## src/rtl/hdlc_tx_sequencer_if.sv

```systemverilog
// Bundle of the Tx buffer / register side and serial line signals of the
// HDLC transmit sequencer. The master side drives the request and buffer
// data; the slave side (the sequencer) drives the strobe, line and status.
interface hdlc_tx_sequencer_if;
  logic       Tx_Enable;
  logic [7:0] Tx_FrameSize;
  logic [7:0] Tx_Data;
  logic       Tx_AbortFrame;
  logic       Tx_RdBuff;
  logic       Tx;
  logic       Tx_ValidFrame;
  logic       Tx_AbortedTrans;
  logic       Tx_Done;
  logic       Tx_Busy;
  logic [2:0] dbg_state;

  modport master (
    output Tx_Enable, Tx_FrameSize, Tx_Data, Tx_AbortFrame,
    input  Tx_RdBuff, Tx, Tx_ValidFrame, Tx_AbortedTrans, Tx_Done, Tx_Busy,
    input  dbg_state
  );

  modport slave (
    input  Tx_Enable, Tx_FrameSize, Tx_Data, Tx_AbortFrame,
    output Tx_RdBuff, Tx, Tx_ValidFrame, Tx_AbortedTrans, Tx_Done, Tx_Busy,
    output dbg_state
  );
endinterface

```

## src/rtl/hdlc_tx_sequencer.sv

```systemverilog
// HDLC transmit sequencer: emits start flag, LSB-first data with zero
// insertion, end flag, idle ones and the abort pattern, one bit per clock.
// All line and status outputs are registered; Tx lags the state by one clock.
//
// Buffer read handshake: Tx_RdBuff is a one-cycle strobe with no back
// pressure. The buffer must present the byte on Tx_Data during the cycle
// after the strobe; the holding register captures it at the end of that cycle.
module hdlc_tx_sequencer #(
  parameter int MAX_BYTES = 126
) (
  input  logic               Clk,
  input  logic               Rst,
  hdlc_tx_sequencer_if.slave bus
);

  localparam logic [2:0] S_IDLE  = 3'd0;
  localparam logic [2:0] S_START = 3'd1;
  localparam logic [2:0] S_DATA  = 3'd2;
  localparam logic [2:0] S_END   = 3'd3;
  localparam logic [2:0] S_ABORT = 3'd4;

  localparam logic [7:0] FLAG_PAT  = 8'h7E;
  localparam logic [7:0] ABORT_PAT = 8'hFE;
  localparam logic [7:0] MAX_SIZE  = 8'(MAX_BYTES);

  logic [2:0] state_q, state_d;
  logic [2:0] bit_q, bit_d;         // flag/abort bit index, or data bit index
  logic [2:0] ones_q, ones_d;       // consecutive data ones emitted
  logic [7:0] bytes_q, bytes_d;     // bytes still to be loaded into shift_q
  logic [7:0] hold_q, hold_d;       // prefetched next byte
  logic [7:0] shift_q, shift_d;     // byte currently being serialised
  logic       last_q, last_d;       // data finished, only a stuff bit remains
  logic       rd_q, rd_d;
  logic       rd_dly_q, rd_dly_d;   // strobe delayed to the data-valid cycle
  logic       tx_q, tx_d;
  logic       valid_q, valid_d;
  logic       aborted_q, aborted_d;
  logic       done_pend_q, done_pend_d;
  logic       done_q, done_d;

  logic       size_ok;
  logic       abort_req;

  assign size_ok   = (bus.Tx_FrameSize != 8'd0) && (bus.Tx_FrameSize <= MAX_SIZE);
  assign abort_req = bus.Tx_AbortFrame && ((state_q == S_START) || (state_q == S_DATA));

  // Next-state, next-bit and status computation for every state.
  always_comb begin
    state_d     = state_q;
    bit_d       = bit_q;
    ones_d      = ones_q;
    bytes_d     = bytes_q;
    shift_d     = shift_q;
    last_d      = last_q;
    aborted_d   = aborted_q;
    hold_d      = rd_dly_q ? bus.Tx_Data : hold_q;
    rd_dly_d    = rd_q;
    rd_d        = 1'b0;
    tx_d        = 1'b1;
    valid_d     = 1'b0;
    done_pend_d = 1'b0;
    done_d      = done_pend_q;

    if (abort_req) begin
      // Abort replaces whatever this state would emit, including a pending
      // stuff bit; the first abort bit goes out on this very edge.
      state_d   = S_ABORT;
      bit_d     = 3'd1;
      tx_d      = ABORT_PAT[0];
      ones_d    = 3'd0;
      last_d    = 1'b0;
      aborted_d = 1'b1;
    end else begin
      case (state_q)
        S_IDLE: begin
          if (bus.Tx_Enable && size_ok) begin
            state_d   = S_START;
            bit_d     = 3'd0;
            bytes_d   = bus.Tx_FrameSize;
            rd_d      = 1'b1;
            aborted_d = 1'b0;
          end
        end

        S_START: begin
          tx_d    = FLAG_PAT[bit_q];
          valid_d = 1'b1;
          bit_d   = bit_q + 3'd1;
          if (bit_q == 3'd7) begin
            state_d = S_DATA;
            shift_d = hold_q;
            ones_d  = 3'd0;
            last_d  = 1'b0;
            if (bytes_q != 8'd0) begin
              bytes_d = bytes_q - 8'd1;
            end
            rd_d = (bytes_q > 8'd1);
          end
        end

        S_DATA: begin
          valid_d = 1'b1;
          if (ones_q == 3'd5) begin
            // Inserted zero: the shift register and bit index stall.
            tx_d   = 1'b0;
            ones_d = 3'd0;
            if (last_q) begin
              state_d = S_END;
              bit_d   = 3'd0;
              last_d  = 1'b0;
            end
          end else begin
            tx_d    = shift_q[0];
            ones_d  = shift_q[0] ? (ones_q + 3'd1) : 3'd0;
            shift_d = {1'b0, shift_q[7:1]};
            bit_d   = bit_q + 3'd1;
            if (bit_q == 3'd7) begin
              if (bytes_q != 8'd0) begin
                shift_d = hold_q;
                bytes_d = bytes_q - 8'd1;
                rd_d    = (bytes_q > 8'd1);
              end else if (shift_q[0] && (ones_q == 3'd4)) begin
                last_d = 1'b1;
              end else begin
                state_d = S_END;
                bit_d   = 3'd0;
              end
            end
          end
        end

        S_END: begin
          tx_d  = FLAG_PAT[bit_q];
          bit_d = bit_q + 3'd1;
          if (bit_q == 3'd7) begin
            state_d     = S_IDLE;
            done_pend_d = 1'b1;
          end
        end

        S_ABORT: begin
          tx_d  = ABORT_PAT[bit_q];
          bit_d = bit_q + 3'd1;
          if (bit_q == 3'd7) begin
            state_d = S_IDLE;
          end
        end

        default: begin
          state_d = S_IDLE;
        end
      endcase
    end
  end

  // State, datapath and registered outputs; reset forces the idle line.
  always_ff @(posedge Clk or posedge Rst) begin
    if (Rst) begin
      state_q     <= S_IDLE;
      bit_q       <= 3'd0;
      ones_q      <= 3'd0;
      bytes_q     <= 8'd0;
      hold_q      <= 8'd0;
      shift_q     <= 8'd0;
      last_q      <= 1'b0;
      rd_q        <= 1'b0;
      rd_dly_q    <= 1'b0;
      tx_q        <= 1'b1;
      valid_q     <= 1'b0;
      aborted_q   <= 1'b0;
      done_pend_q <= 1'b0;
      done_q      <= 1'b0;
    end else begin
      state_q     <= state_d;
      bit_q       <= bit_d;
      ones_q      <= ones_d;
      bytes_q     <= bytes_d;
      hold_q      <= hold_d;
      shift_q     <= shift_d;
      last_q      <= last_d;
      rd_q        <= rd_d;
      rd_dly_q    <= rd_dly_d;
      tx_q        <= tx_d;
      valid_q     <= valid_d;
      aborted_q   <= aborted_d;
      done_pend_q <= done_pend_d;
      done_q      <= done_d;
    end
  end

  assign bus.Tx_RdBuff       = rd_q;
  assign bus.Tx              = tx_q;
  assign bus.Tx_ValidFrame   = valid_q;
  assign bus.Tx_AbortedTrans = aborted_q;
  assign bus.Tx_Done         = done_q;
  assign bus.Tx_Busy         = (state_q != S_IDLE);
  assign bus.dbg_state       = state_q;

endmodule

```

## src/flat_wrapper.sv

```systemverilog
// flat-port wrapper written by rule: the top's interface ports become plain ports
module hdlc_tx_sequencer_flat 
#(
  parameter int MAX_BYTES = 126
)
  (Clk, Rst, bus_Tx_Enable, bus_Tx_FrameSize, bus_Tx_Data, bus_Tx_AbortFrame, bus_Tx_RdBuff, bus_Tx, bus_Tx_ValidFrame, bus_Tx_AbortedTrans, bus_Tx_Done, bus_Tx_Busy, bus_dbg_state);
  hdlc_tx_sequencer_if bus_i ();
  input  logic Clk;
  input  logic Rst;
  input wire logic [$bits(bus_i.Tx_Enable)-1:0] bus_Tx_Enable;
  input wire logic [$bits(bus_i.Tx_FrameSize)-1:0] bus_Tx_FrameSize;
  input wire logic [$bits(bus_i.Tx_Data)-1:0] bus_Tx_Data;
  input wire logic [$bits(bus_i.Tx_AbortFrame)-1:0] bus_Tx_AbortFrame;
  output wire logic [$bits(bus_i.Tx_RdBuff)-1:0] bus_Tx_RdBuff;
  output wire logic [$bits(bus_i.Tx)-1:0] bus_Tx;
  output wire logic [$bits(bus_i.Tx_ValidFrame)-1:0] bus_Tx_ValidFrame;
  output wire logic [$bits(bus_i.Tx_AbortedTrans)-1:0] bus_Tx_AbortedTrans;
  output wire logic [$bits(bus_i.Tx_Done)-1:0] bus_Tx_Done;
  output wire logic [$bits(bus_i.Tx_Busy)-1:0] bus_Tx_Busy;
  output wire logic [$bits(bus_i.dbg_state)-1:0] bus_dbg_state;
  assign bus_i.Tx_Enable = bus_Tx_Enable;
  assign bus_i.Tx_FrameSize = bus_Tx_FrameSize;
  assign bus_i.Tx_Data = bus_Tx_Data;
  assign bus_i.Tx_AbortFrame = bus_Tx_AbortFrame;
  assign bus_Tx_RdBuff = bus_i.Tx_RdBuff;
  assign bus_Tx = bus_i.Tx;
  assign bus_Tx_ValidFrame = bus_i.Tx_ValidFrame;
  assign bus_Tx_AbortedTrans = bus_i.Tx_AbortedTrans;
  assign bus_Tx_Done = bus_i.Tx_Done;
  assign bus_Tx_Busy = bus_i.Tx_Busy;
  assign bus_dbg_state = bus_i.dbg_state;
  hdlc_tx_sequencer #(.MAX_BYTES(MAX_BYTES)) u_core (.Clk(Clk), .Rst(Rst), .bus(bus_i));
endmodule
```

## config.mk

```make
export PLATFORM = asap7
export DESIGN_NAME = hdlc_tx_sequencer_flat
export DESIGN_NICKNAME = d
export VERILOG_FILES = /design/src/rtl/hdlc_tx_sequencer_if.sv /design/src/rtl/hdlc_tx_sequencer.sv /design/src/flat_wrapper.sv
export SDC_FILE = /design/constraint.sdc
export NUM_CORES = 1
export LEC_CHECK = 0
export BUFFER_PORTS_ARGS = -buffer_cell BUFx2_ASAP7_75t_R
export CAP_MARGIN = 20
export CORE_AREA = 1 1 8.7 8.9
export CORNER = BC
export CTS_CLUSTER_SIZE = 8
export DETAILED_ROUTE_END_ITERATION = 10
export DIE_AREA = 0 0 9.7 9.9
export PLACE_DENSITY = 0.81
export SYNTH_ARGS = -nofsm -noshare
export SYNTH_HDL_FRONTEND = slang
export SYNTH_SLANG_ARGS = --single-unit
export TNS_END_PERCENT = 50
```

## constraint.sdc

```tcl
# times in ps, capacitances in fF
create_clock -name Clk -period 340 [get_ports Clk]
set_clock_uncertainty 20 [all_clocks]
set_input_delay 102 -clock Clk [delete_from_list [all_inputs] [get_ports Clk]]
set_output_delay 102 -clock Clk [all_outputs]
set_load 2 [all_outputs]
```

Yosys cells after proc, flatten, opt, wreduce, memory -nomap -nowiden
Memory sizes are Yosys's and may differ from the RTL's.
Cells that the tools add are included.
- register bits after elaboration: 41
- ROM bits: 16
- input port bits: 20
- output and inout port bits: 9
- logic and storage cells: 126
- memories: 2
- add/sub/neg operators: 3
- order comparisons: 3
- eq/ne operators: 18
- multiplexer cells: 59
- bitwise operators: 1
- reduce and logical (&&, ||, !) cells: 26
- memories (name ; words ; bits a word ; read ports ; clocked after memory_dff ; write ports ; RTL line ; RTL):
    (no name shown) ; 8 ; 1 ; 1 ; 0 ; 0 ; hdlc_tx_sequencer.sv:142 ; tx_d = ABORT_PAT[bit_q];
    (no name shown) ; 8 ; 1 ; 1 ; 0 ; 0 ; hdlc_tx_sequencer.sv:86 ; tx_d = FLAG_PAT[bit_q];
- operators by type and width (kind ; count):
    8-bit two-way mux ; 8
    3-bit two-way mux ; 19
    1-bit two-way mux ; 24
    8-bit case mux with 3 select lines ; 1
    4-bit by 3-bit != test with 1-bit output, second input constant ; 4
    8-bit case mux with 2 select lines ; 1
    8-bit nonzero test ; 2
    3-bit equality test, second input constant ; 4
    3-bit case mux with 4 select lines ; 1
    3-bit case mux with 3 select lines ; 1
    3-bit nonzero test ; 3
    8-bit by 1-bit > comparator with 1-bit output, second input constant ; 1
    8-bit by 7-bit less-or-equal comparator with 1-bit output, second input constant ; 1
    4-bit AND reduction ; 2
    8-bit by 1-bit subtractor with 8-bit output, second input constant ; 1
    7-bit AND reduction ; 1
    3-bit by 1-bit adder with 3-bit output, second input constant ; 2
    3-bit by 2-bit equality test with 1-bit output, second input constant ; 2
    3-bit by 1-bit != test with 1-bit output, second input constant ; 2
    1-bit case mux with 3 select lines ; 2
    3-bit case mux with 2 select lines ; 1
    2-bit nonzero test ; 3
    2-bit OR reduction ; 3
    5-bit AND reduction ; 1
    other kinds (15) ; 20

Logic depth before layout (Yosys ltp)
Gate-level depths: netlist of run 1.
- word-level depth: 8
- gate-level depth with buffers: 9
- gate-level depth less buffers: 6

Worst setup path before layout of run 1
OpenSTA, ideal clock, no wires.
- kind: in2reg
- start point: input bus_Tx_FrameSize[0]
- end point: register u_core.bytes_q[1]
- library setup time: 15.8 ps
- arrival time: 225.5 ps
- required time: 304.2 ps
- slack: 78.7 ps
- stages: 7
- path buffers: 1
- cell sequence: OR4x1 OA211x2 AO21x1 AND4x2 BUFx6f OA21x2 OAI22x1
- cells in the longest elaborated chain, start to end: 5
- elaborated cells between the ends (all ways): 6
- those cells by class: order compare (1); eq/ne (1); reduce/logical (4)
- ends and longest elaborated chain (what ; RTL line ; RTL):
    from (decl) ; flat_wrapper.sv:11 ; input wire logic [$bits(bus_i.Tx_FrameSize)-1:0] bus_Tx_FrameSize;
    8-bit by 7-bit less-or-equal comparator with 1-bit output / 8-bit nonzero test (equally long branches) ; hdlc_tx_sequencer.sv:44 ; assign size_ok = (bus.Tx_FrameSize != 8'd0) && (bus.Tx_FrameSize <= MAX_SIZE);
    1-bit logical AND * ; hdlc_tx_sequencer.sv:44 ;
    1-bit logical AND * ; hdlc_tx_sequencer.sv:76 ; if (bus.Tx_Enable && size_ok) begin
    2-bit by 1-bit != test with 1-bit output (no line) * ; -- ;
    4-bit AND reduction (no line) * ; -- ;
    to (signal assigned) ; hdlc_tx_sequencer.sv:177 ; bytes_q <= bytes_d;
    to (decl) ; hdlc_tx_sequencer.sv:29 ; logic [7:0] bytes_q, bytes_d;
Mark *: on every way between the ends. The rest lies on a longest branch, timed or not.
A chain may end at the register's enable or synchronous reset.

Final worst setup path of run 1
- start point: register u_core.state_q[0] (netlist: u_core.bus.dbg_state[0])
- end point: output bus_Tx_Busy
- cells in the longest elaborated chain, start to end: 1
- ends and longest elaborated chain (what ; RTL line ; RTL):
    from (decl) ; hdlc_tx_sequencer.sv:26 ; logic [2:0] state_q, state_d;
    from (signal assigned) ; hdlc_tx_sequencer.sv:174 ; state_q <= state_d;
    3-bit nonzero test ; hdlc_tx_sequencer.sv:196 ; assign bus.Tx_Busy = (state_q != S_IDLE);
    to (decl) ; flat_wrapper.sv:19 ; output wire logic [$bits(bus_i.Tx_Busy)-1:0] bus_Tx_Busy;
Every way passes these cells.

==> impl_metrics.json, run 1 <==
{
  "wl_m2_um": 224,
  "max_slew_margin_pct": 67.4,
  "min_from": "u_core.done_d",
  "cellPowerDensity_nw_per_um2": 27000,
  "ios": 29,
  "synth_area_leader_cell": "DFFASRHQNx1",
  "max_freq_ghz": 3.34,
  "sw_frac_of_total_pct": 43.1,
  "cpMaxStageDelayCell": "DFFASRHQNx1",
  "grt_max_degree": 42,
  "cp_slowest_stage_delay_ps": 66,
  "irDropWorstVdd_mv": 5.60,
  "synth_area_leaders": "DFFASRHQNx1, AO21x1, AND3x1",
  "die_w_um": 9.70,
  "critical_path.max_fanout": 8,
  "fp.dieH_um": 9.90,
  "critPathLaunchType": "flop",
  "status": "finished, final reports clean",
  "hold_buffers": 0,
  "track_usage_pct": 7.69,
  "ys_async_sr_fraction_pct": 100,
  "die_area_sq_um": 96.0,
  "clk_path_buf_depth": 2,
  "start_util_pct": 59.1,
  "whs_ps": 11.9,
  "rsz0062_at_grt": "no",
  "vias": 2455,
  "critPathRequiredTime_ps": 218,
  "via_per_inst": 6.74,
  "setup_viol": 0,
  "syn_inst": 242,
  "htree_levels": 2,
  "r2r_start": "u_core.bit_q[0]",
  "cts_sinks": 41,
  "postCtsSetupRepairBufs": 0,
  "clk_latency_ps": 40,
  "drc_errors": 0,
  "crit_buf_inv": 1,
  "synthFlopType": "DFFASRHQNx1",
  "first_pass_iters": 4,
  "nNetsFinal": 327,
  "grt_overflow": 0,
  "cts_resized": 0,
  "drt_iter0_drc": 29,
  "syn_area_per_cell_sq_um": 0.142,
  "ys.warnings.count": 1,
  "drv_cap": 0,
  "endpoint_kind": "primary output",
  "timing.final.crit_share_pct": 88.0,
  "hold_viol": 0,
  "critical_path.top_delay_family": "flip-flops",
  "synth_cell_types": 34,
  "r2r_cells": 6,
  "worst-setup-path-type": "reg2out",
  "finalSetupTns_ps": 0,
  "synth_commonest_cells": "DFFASRHQNx1, AO21x1, INVx1",
  "crit_chain": "AND2x2, NAND2x1, BUFx2",
  "path_clk_slew_ps": 27,
  "wl_um": 581,
  "portBuffers": 28,
  "reg2reg_to": "u_core.bytes_q[0]",
  "num_antenna_cells": 0,
  "worst_slew_pin_slew_ps": 104,
  "power_frac_comb_pct": 55.6,
  "yosysMostFrequentCell": "DFFASRHQNx1",
  "route.m3.wl_um": 279,
  "drive_gt1_share_pct": 26.0,
  "dpl.hpwl_um": 438,
  "ys_seq_area_share_pct": 45.4,
  "numCtsBuffers": 5,
  "min_to": "u_core.bus.Tx_Done",
  "rows": 28,
  "area_growth_pct": 14.8,
  "p_switching_mw": 0.457,
  "netlist_area_sq_um": 34.2,
  "routed-wl-m4_um": 59,
  "root_buffer": "BUFx2",
  "grt_pass1_vias": 2212,
  "final_max_slew_viol_count": 0,
  "clkPwrFrac_pct": 9.3,
  "core_area_sq_um": 58.0,
  "synth_top_area_share_pct": 45.4,
  "ff2ff_setup_slack_ps": 70,
  "wl_per_cell_um": 1.60,
  "tritoncts": "built",
  "p_seq_share_pct": 35.1,
  "gp_congestion": 0.553,
  "hold_depth": 1,
  "min_period_ps": 299,
  "p_int_mw": 0.604,
  "grt_pass1_wl_um": 980,
  "ys_ff_latch": 41,
  "worstPathArrival_ps": 177,
  "antenna_left": 0,
  "leakage_nw": 18.1,
  "min_path_type": "reg2reg"
}
[metal layers]
layer	vias up	global-route usage (%)	part of all wire, %
M7	-	0	0
M6	0	0	0
M5	0	2.81	3.1
M4	24	2.65	10
M3	165	14.7	48
M2	1338	17.6	39
M1	928	-	-
[how the worst max path moves through the flow]
stage / startpoint / endpoint / cells past startpoint
after global placement: bus_Tx_FrameSize[0] / u_core.bytes_q[0] / 7
after detailed placement: bus_Tx_FrameSize[0] / u_core.bytes_q[3] / 7
after CTS: u_core.bus.dbg_state[0] / bus_Tx_Busy / 3
final: u_core.bus.dbg_state[0] / bus_Tx_Busy / 3
after floorplan: bus_Tx_FrameSize[0] / u_core.bytes_q[1] / 7
after global routing: u_core.bus.dbg_state[0] / bus_Tx_Busy / 3
[power groups by stage]
stage | sequential [mW] | clock (mW) | combinational (mW)
3_5_place_dp | 0.377 | 0 | 0.586
2_1_floorplan | 0.347 | 0 | 0.578
4_1_cts | 0.371 | 0.0988 | 0.587
5_1_grt | 0.377 | 0.103 | 0.617
3_3_place_gp | 0.376 | 0 | 0.582
6_report | 0.372 | 0.0988 | 0.590
[final cells by class]
cell class / instances / area (sq um)
clock inverters: 2 / 0.160
clock buffers: 6 / 0.539
inverters: 26 / 1.18
tie cells: 41 / 1.79
fillers: 328 / 18.6
multi-input cells: 162 / 16.2
flip-flops and latches: 41 / 15.5
well taps: 56 / 1.63
repair buffers: 30 / 2.27
[state kept, by name, summed over array words and instances (netlist names), 3 cells and up]
signal                cells
u_core.hold_q             8
u_core.shift_q            8
u_core.bit_q              3
u_core.bytes_q            8
u_core.bus.dbg_state      3
u_core.ones_q             3
[per-stage QoR]
stage | instances | power (mW) | utilization [%] | setup WS (ps) | instance area (sq um)
floorplan | 282 | 0.925 | - | 78.7 | 36.0
global placement | 356 | 0.959 | 66.6 | 56.8 | 38.6
detailed placement | 356 | 0.963 | 66.6 | 54.8 | 38.6
CTS | 364 | 1.06 | 67.8 | 43.6 | 39.3
global route | 364 | 1.10 | 67.8 | 36.8 | 39.3
finish | 364 | 1.06 | 67.8 | 40.6 | 39.3
[layout by cell type (no fill, tap or decap)]
cell type,n
AO32x1,2
BUFx3,1
AND2x2,8
INVx3,2
OR3x2,1
AO21x1,24
OR4x1,6
AND3x1,21
INVx1,24
DFFASRHQNx1,41
AND4x2,1
OA22x2,2
OAI21x1,7
AOI21x1,13
OR5x1,1
OAI22x1,2
OA222x2,1
XOR2x2,2
BUFx6f,1
AND4x1,7
BUFx2,33
OR2x2,3
INVx4,1
NOR3x1,1
INVx2,1
OR3x1,5
OA21x2,15
TIEHIx1,41
BUFx8,1
AOI22x1,2
NOR2x1,10
AO21x2,2
NAND3x1,1
NAND2x1,20
OA211x2,5
[kinds of logic after synthesis]
| kind of cell | after synthesis | share of synthesized area, % |
|---|---|---|
| compound gates | 75 | 23.5 |
| xor+xnor | 2 | 0.937 |
| other cells | 1 | 0.128 |
| simple gates | 85 | 22.9 |
| flops | 41 | 45.4 |
| buf+inv | 38 | 7.19 |
Power figures use the tool's default switching activity.
==> run 2: changes to the inputs <==
--- a/config.mk
+++ b/config.mk
@@ -5,14 +5,15 @@
 export SDC_FILE = /design/constraint.sdc
 export NUM_CORES = 1
 export LEC_CHECK = 0
+export ABC_AREA = 1
 export BUFFER_PORTS_ARGS = -buffer_cell BUFx2_ASAP7_75t_R
 export CAP_MARGIN = 20
-export CORE_AREA = 1 1 8.7 8.9
+export CORE_AREA = 1 1 9.3 9.5
 export CORNER = BC
 export CTS_CLUSTER_SIZE = 8
 export DETAILED_ROUTE_END_ITERATION = 10
-export DIE_AREA = 0 0 9.7 9.9
-export PLACE_DENSITY = 0.81
+export DIE_AREA = 0 0 10.3 10.5
+export PLACE_DENSITY = 0.8
 export SYNTH_ARGS = -nofsm -noshare
 export SYNTH_HDL_FRONTEND = slang
 export SYNTH_SLANG_ARGS = --single-unit
==> run 2 against run 1 <==
- synthesized area up 15%
- sequential power is 2% lower
- worst setup slack lost 13 ps
- cell count increased by 16%
- sequential cell count did not move
- highest routed layer unchanged
- first-iteration DRC count up 6.9%
- clock-buffer cell count is 1 lower
- critical path depth up 1
- synthesized cell count is 20% higher
- design area increased by 15%
- die area is 13% higher
- critical endpoint unchanged
==> impl_metrics.json, run 2 <==
{
  "status": "finished, final reports clean",
  "path_clk_slew_ps": 32,
  "leakage_nw": 21.6,
  "fillerInstances": 388,
  "synth_top_area_share_pct": 39.4,
  "start_util_pct": 57.0,
  "clk_latency_ps": 42,
  "synthFlopType": "DFFASRHQNx1",
  "max_slew_margin_pct": 58.9,
  "grt_pass1_vias": 2342,
  "tritoncts": "built",
  "vias": 2639,
  "clk_path_buf_depth": 2,
  "use_m2_pct": 16.9,
  "area_growth_pct": 14.6,
  "timing.final.crit_share_pct": 91.8,
  "root_buffer": "BUFx2",
  "netlist_area_sq_um": 39.4,
  "syn_area_per_cell_sq_um": 0.136,
  "rows": 31,
  "postCtsSetupRepairBufs": 0,
  "antenna_left": 0,
  "num_antenna_cells": 0,
  "htree_levels": 2,
  "grt_max_degree": 21,
  "setup_viol": 0,
  "core_area_sq_um": 69.2,
  "first_pass_iters": 4,
  "placed_area_sq_um": 44.6,
  "finalNonFillerCells": 424,
  "worst-setup-path-type": "reg2out",
  "reg_top3": "u_core.bytes_q x8, u_core.hold_q x8, u_core.shift_q x8",
  "ys.warnings.count": 1,
  "hold_buffers": 0,
  "syn_inst": 290,
  "ios": 29,
  "critPathLaunchType": "flop",
  "synth_cell_types": 32,
  "drc_errors": 0,
  "ys_seq_area_share_pct": 39.4,
  "drt_iter0_drc": 31,
  "via_per_inst": 6.22,
  "p_total_mw": 1.17,
  "ys_ff_latch": 41,
  "fp.dieH_um": 10.5,
  "numCtsBuffers": 5,
  "timing.final.ws_setup_ps": 27.9,
  "critPathRequiredTime_ps": 218,
  "top_usage_layer": "M2",
  "synth_commonest_cells": "NAND2x1, DFFASRHQNx1, INVx1",
  "wl_um": 648,
  "die_area_sq_um": 108,
  "critical_path.max_fanout": 6,
  "ys_async_sr_fraction_pct": 100,
  "yosysMostFrequentCell": "NAND2x1",
  "final_common_cell": "NAND2x1",
  "whs_ps": 10.7,
  "dp.cells": 416,
  "gp_congestion": 0.548,
  "gr-usage-m3_pct": 16.0,
  "grt_overflow": 0,
  "irDropWorstVdd_mv": 5.48,
  "layout_common_cells": "NAND2x1, DFFASRHQNx1, TIEHIx1, INVx1, BUFx2",
  "worstPathArrival_ps": 190,
  "final_util_pct": 65.4,
  "min_path_type": "reg2reg",
  "min_period_ps": 312,
  "drv_cap": 0,
  "portBuffers": 28,
  "endpoint_kind": "primary output",
  "wl_per_cell_um": 1.53,
  "nNetsFinal": 381,
  "cts_sinks": 41,
  "synth_area_leader_cell": "DFFASRHQNx1",
  "rsz0062_at_grt": "no",
  "hold_viol": 0,
  "drive_gt1_share_pct": 25.7,
  "cts_resized": 0,
  "max_freq_ghz": 3.20,
  "design_area_sq_um": 45.2,
  "grt_pass1_wl_mm": 1.07,
  "track_usage_pct": 7.59,
  "cellPowerDensity_nw_per_um2": 25900,
  "gr-usage-m4_pct": 2.09,
  "finalSetupTns_ps": 0,
  "die_w_um": 10.3,
  "worst_slew_pin_slew_ps": 132,
  "place_ws_ps": 53.0,
  "dpl.hpwl_um": 527,
  "synth_area_leaders": "DFFASRHQNx1, NAND2x1, OAI21x1",
  "final_max_slew_viol_count": 0
}
==> run 2: worst max-delay path: stages (launching register included) <==
cell and delay (ps):
DFFASRHQNx1 70, NAND2x2 32, NOR2x2 15, INVx2 12, BUFx2 17
==> run 2: kinds of logic (layout without fill, tap and decap cells) <==
group                     after synthesis  in the layout  share of synthesized area [%]
AOI/OAI and AO/OA                      92             92                           24.6
xor gates and xnor gates                7              7                           2.85
buffers and inverters                  47             79                           6.62
DFF                                    41             41                           39.4
other                                   1             41                          0.111
and+or+nand+nor                       102            102                           26.4
==> run 2: layer usage <==
metal  wire (um)  vias to the layer above
M3           325                      121
M7             0                        -
M1             -                     1039
M2           253                     1458
M5            17                        0
M6             0                        0
M4            51                       21
==> run 2: layout make-up <==
cell class | count | area (sq um) | area share, %
inverter | 41 | 1.98 | 4.39
clock buffer | 5 | 0.365 | 0.806
tap | 62 | 1.81 | 4.00
tie | 41 | 1.79 | 3.97
timing repair buffer | 30 | 2.22 | 4.90
multi-input combinational | 201 | 21.2 | 47.0
sequential | 41 | 15.5 | 34.4
clock inverter | 3 | 0.262 | 0.580
==> run 2: final timing paths <==
kind,start,to,slack [ps],cells after the start
worst max-delay path,u_core.bus.dbg_state[2],bus_Tx_Busy,28,4
worst min-delay path,u_core.bus.Tx_RdBuff,u_core.rd_dly_q,11,1
worst max register to register,u_core.bus.dbg_state[2],u_core.bus.dbg_state[1],78,7
worst min register to register,u_core.bus.Tx_RdBuff,u_core.rd_dly_q,11,1
max in group asynchronous,Rst,u_core.bus.dbg_state[2],168,3
min in group asynchronous,Rst,u_core.hold_q[1],63,2
==> run 2: power breakdown <==
part	leakage, nW	internal, mW	switching, mW
Combinational	16.5	0.297	0.415
Sequential	4.64	0.282	0.0832
Clock	0.413	0.0266	0.0683
Total	21.6	0.605	0.567
==> run 3: changes to the inputs <==
==> constraint.sdc (replaced) <==
# times in ps, capacitances in fF
create_clock -name Clk -period 340 [get_ports Clk]
set_clock_uncertainty 20 [all_clocks]
set_input_delay 17 -clock Clk [delete_from_list [all_inputs] [get_ports Clk]]
set_output_delay 17 -clock Clk [all_outputs]
set_load 2 [all_outputs]
==> run 3 against run 2 <==
- die area is the same
- largest cell class unchanged
- cell count grew 9.9%
- fmax grew 19%
- critical endpoint is now u_core.bus.dbg_state[0]
- sequential share of layout area shrank 2.3 points
- utilization grew 4.6 points
==> impl_metrics.json, run 3 (same netlist as run 2, synthesis figures left out) <==
{
  "cts_resized": 0,
  "p_total_mw": 1.21,
  "critical_path.max_fanout": 11,
  "drive_gt1_share_pct": 33.4,
  "path_clk_slew_ps": 29,
  "start_util_pct": 57.0,
  "final_max_slew_viol_count": 0,
  "wl_um": 727,
  "ios": 29,
  "antenna_left": 0,
  "root_buffer": "BUFx2",
  "min_path_type": "in2reg",
  "die_w_um": 10.3,
  "max_freq_ghz": 3.83,
  "status": "finished, final reports clean",
  "vias": 2862,
  "gp_congestion": 0.542,
  "layout_common_cells": "BUFx2, NAND2x1, DFFASRHQNx1, TIEHIx1, INVx1",
  "grt_pass1_wl_mm": 1.22,
  "critPathRequiredTime_ps": 350,
  "endpoint_kind": "flop",
  "cts_sinks": 41,
  "r2r_start": "u_core.bus.dbg_state[0]",
  "worst-setup-path-type": "reg2reg",
  "final_common_cell": "BUFx2",
  "ff2ff_setup_slack_ps": 79,
  "reg2reg_to": "u_core.bus.dbg_state[0]",
  "cp-endpoint": "u_core.bus.dbg_state[0]",
  "first_pass_iters": 3,
  "clk_path_buf_depth": 2,
  "grt_overflow": 0,
  "hold_viol": 0,
  "irDropWorstVdd_mv": 6.89,
  "rows": 31,
  "worstSetupStartpoint": "u_core.bus.dbg_state[0]",
  "portBuffers": 28,
  "core_area_sq_um": 69.2,
  "die_area_sq_um": 108,
  "drc_errors": 0,
  "drt_iter0_drc": 47,
  "setup_viol": 0,
  "dpl.hpwl_um": 527,
  "reg_top3": "u_core.bytes_q x8, u_core.hold_q x8, u_core.shift_q x8",
  "via_per_inst": 6.14,
  "worst_slew_pin_slew_ps": 108,
  "leakage_nw": 23.6,
  "track_usage_pct": 8.59,
  "drv_cap": 0,
  "tritoncts": "built",
  "max_slew_margin_pct": 66.2,
  "final_util_pct": 70.0,
  "rsz0062_at_grt": "no",
  "numCtsBuffers": 5,
  "hold_depth": 8,
  "nNetsFinal": 424,
  "min_period_ps": 261,
  "wl_per_cell_um": 1.56,
  "grt_max_degree": 42,
  "fp.dieH_um": 10.5,
  "grt_pass1_vias": 2692,
  "area_growth_pct": 22.7,
  "htree_levels": 2,
  "worstPathArrival_ps": 271,
  "timing.final.crit_share_pct": 76.9,
  "cellPowerDensity_nw_per_um2": 25000,
  "whs_ps": 1.49,
  "r2r_cells": 7,
  "num_antenna_cells": 0,
  "clk_latency_ps": 40,
  "critPathLaunchType": "flop",
  "finalSetupTns_ps": 0
}
run 3: what timing repair did:
item	in CTS	in global routing
hold endpoints to repair	62	0
setup buffers	0	0
hold buffers	44	0
run 3: cell type report:
class                           instances  area, sq um
Multi-Input combinational cell        201         21.2
Fill cell                             387         20.8
Sequential cell                        41         15.5
Timing Repair Buffer                   73         5.39
Inverter                               41         1.98
Tap cell                               62         1.81
Tie cell                               41         1.79
Clock buffer                            6        0.539
Clock inverter                          1       0.0875
run 3: critical path, stage by stage (launching register included):
cell,delay [ps]
DFFASRHQNx1,70
NAND3x2,44
AOI21x1,38
INVx3,22
NAND2x1,11
NAND3x1,20
OAI21x1,11
NAND2x1,11
run 3: routing by layer:
| metal | track usage (%) | vias up | part of all wire, % | wire length [um] |
|---|---|---|---|---|
| M4 | 2.24 | 21 | 8.4 | 61 |
| M3 | 19.7 | 160 | 55 | 399 |
| M5 | 1.68 | 0 | 2.1 | 15 |
| M1 | - | 1125 | - | - |
| M2 | 17.7 | 1556 | 34 | 250 |
| M6 | 0 | 0 | 0 | 0 |
| M7 | 0 | - | 0 | 0 |
run 3: through the flow:
stage,cell area (sq um),worst slack (ps),cells
after floorplan,41.2,101,330
after global placement,44.6,91.2,415
after detailed placement,44.6,83.0,415
after CTS,48.4,81.0,466
after global routing,48.4,71.4,466
final,48.4,78.6,466
run 3: worst min path at each step:
stage / startpoint / to / slack (ps)
after floorplan: bus_Tx_Data[2] / u_core.hold_q[2] / 1
after global placement: u_core.done_d / u_core.bus.Tx_Done / 11
after detailed placement: u_core.done_d / u_core.bus.Tx_Done / 12
after CTS: bus_Tx_Enable / u_core.bus.Tx_AbortedTrans / 2
after global routing: bus_Tx_Data[3] / u_core.hold_q[3] / 2
final: bus_Tx_Enable / u_core.bus.Tx_AbortedTrans / 1
run 3: power breakdown:
part	internal, mW	switching [mW]	total [mW]
Sequential	0.282	0.0850	0.367
Combinational	0.321	0.425	0.746
Clock	0.0352	0.0615	0.0968
Total	0.638	0.572	1.21
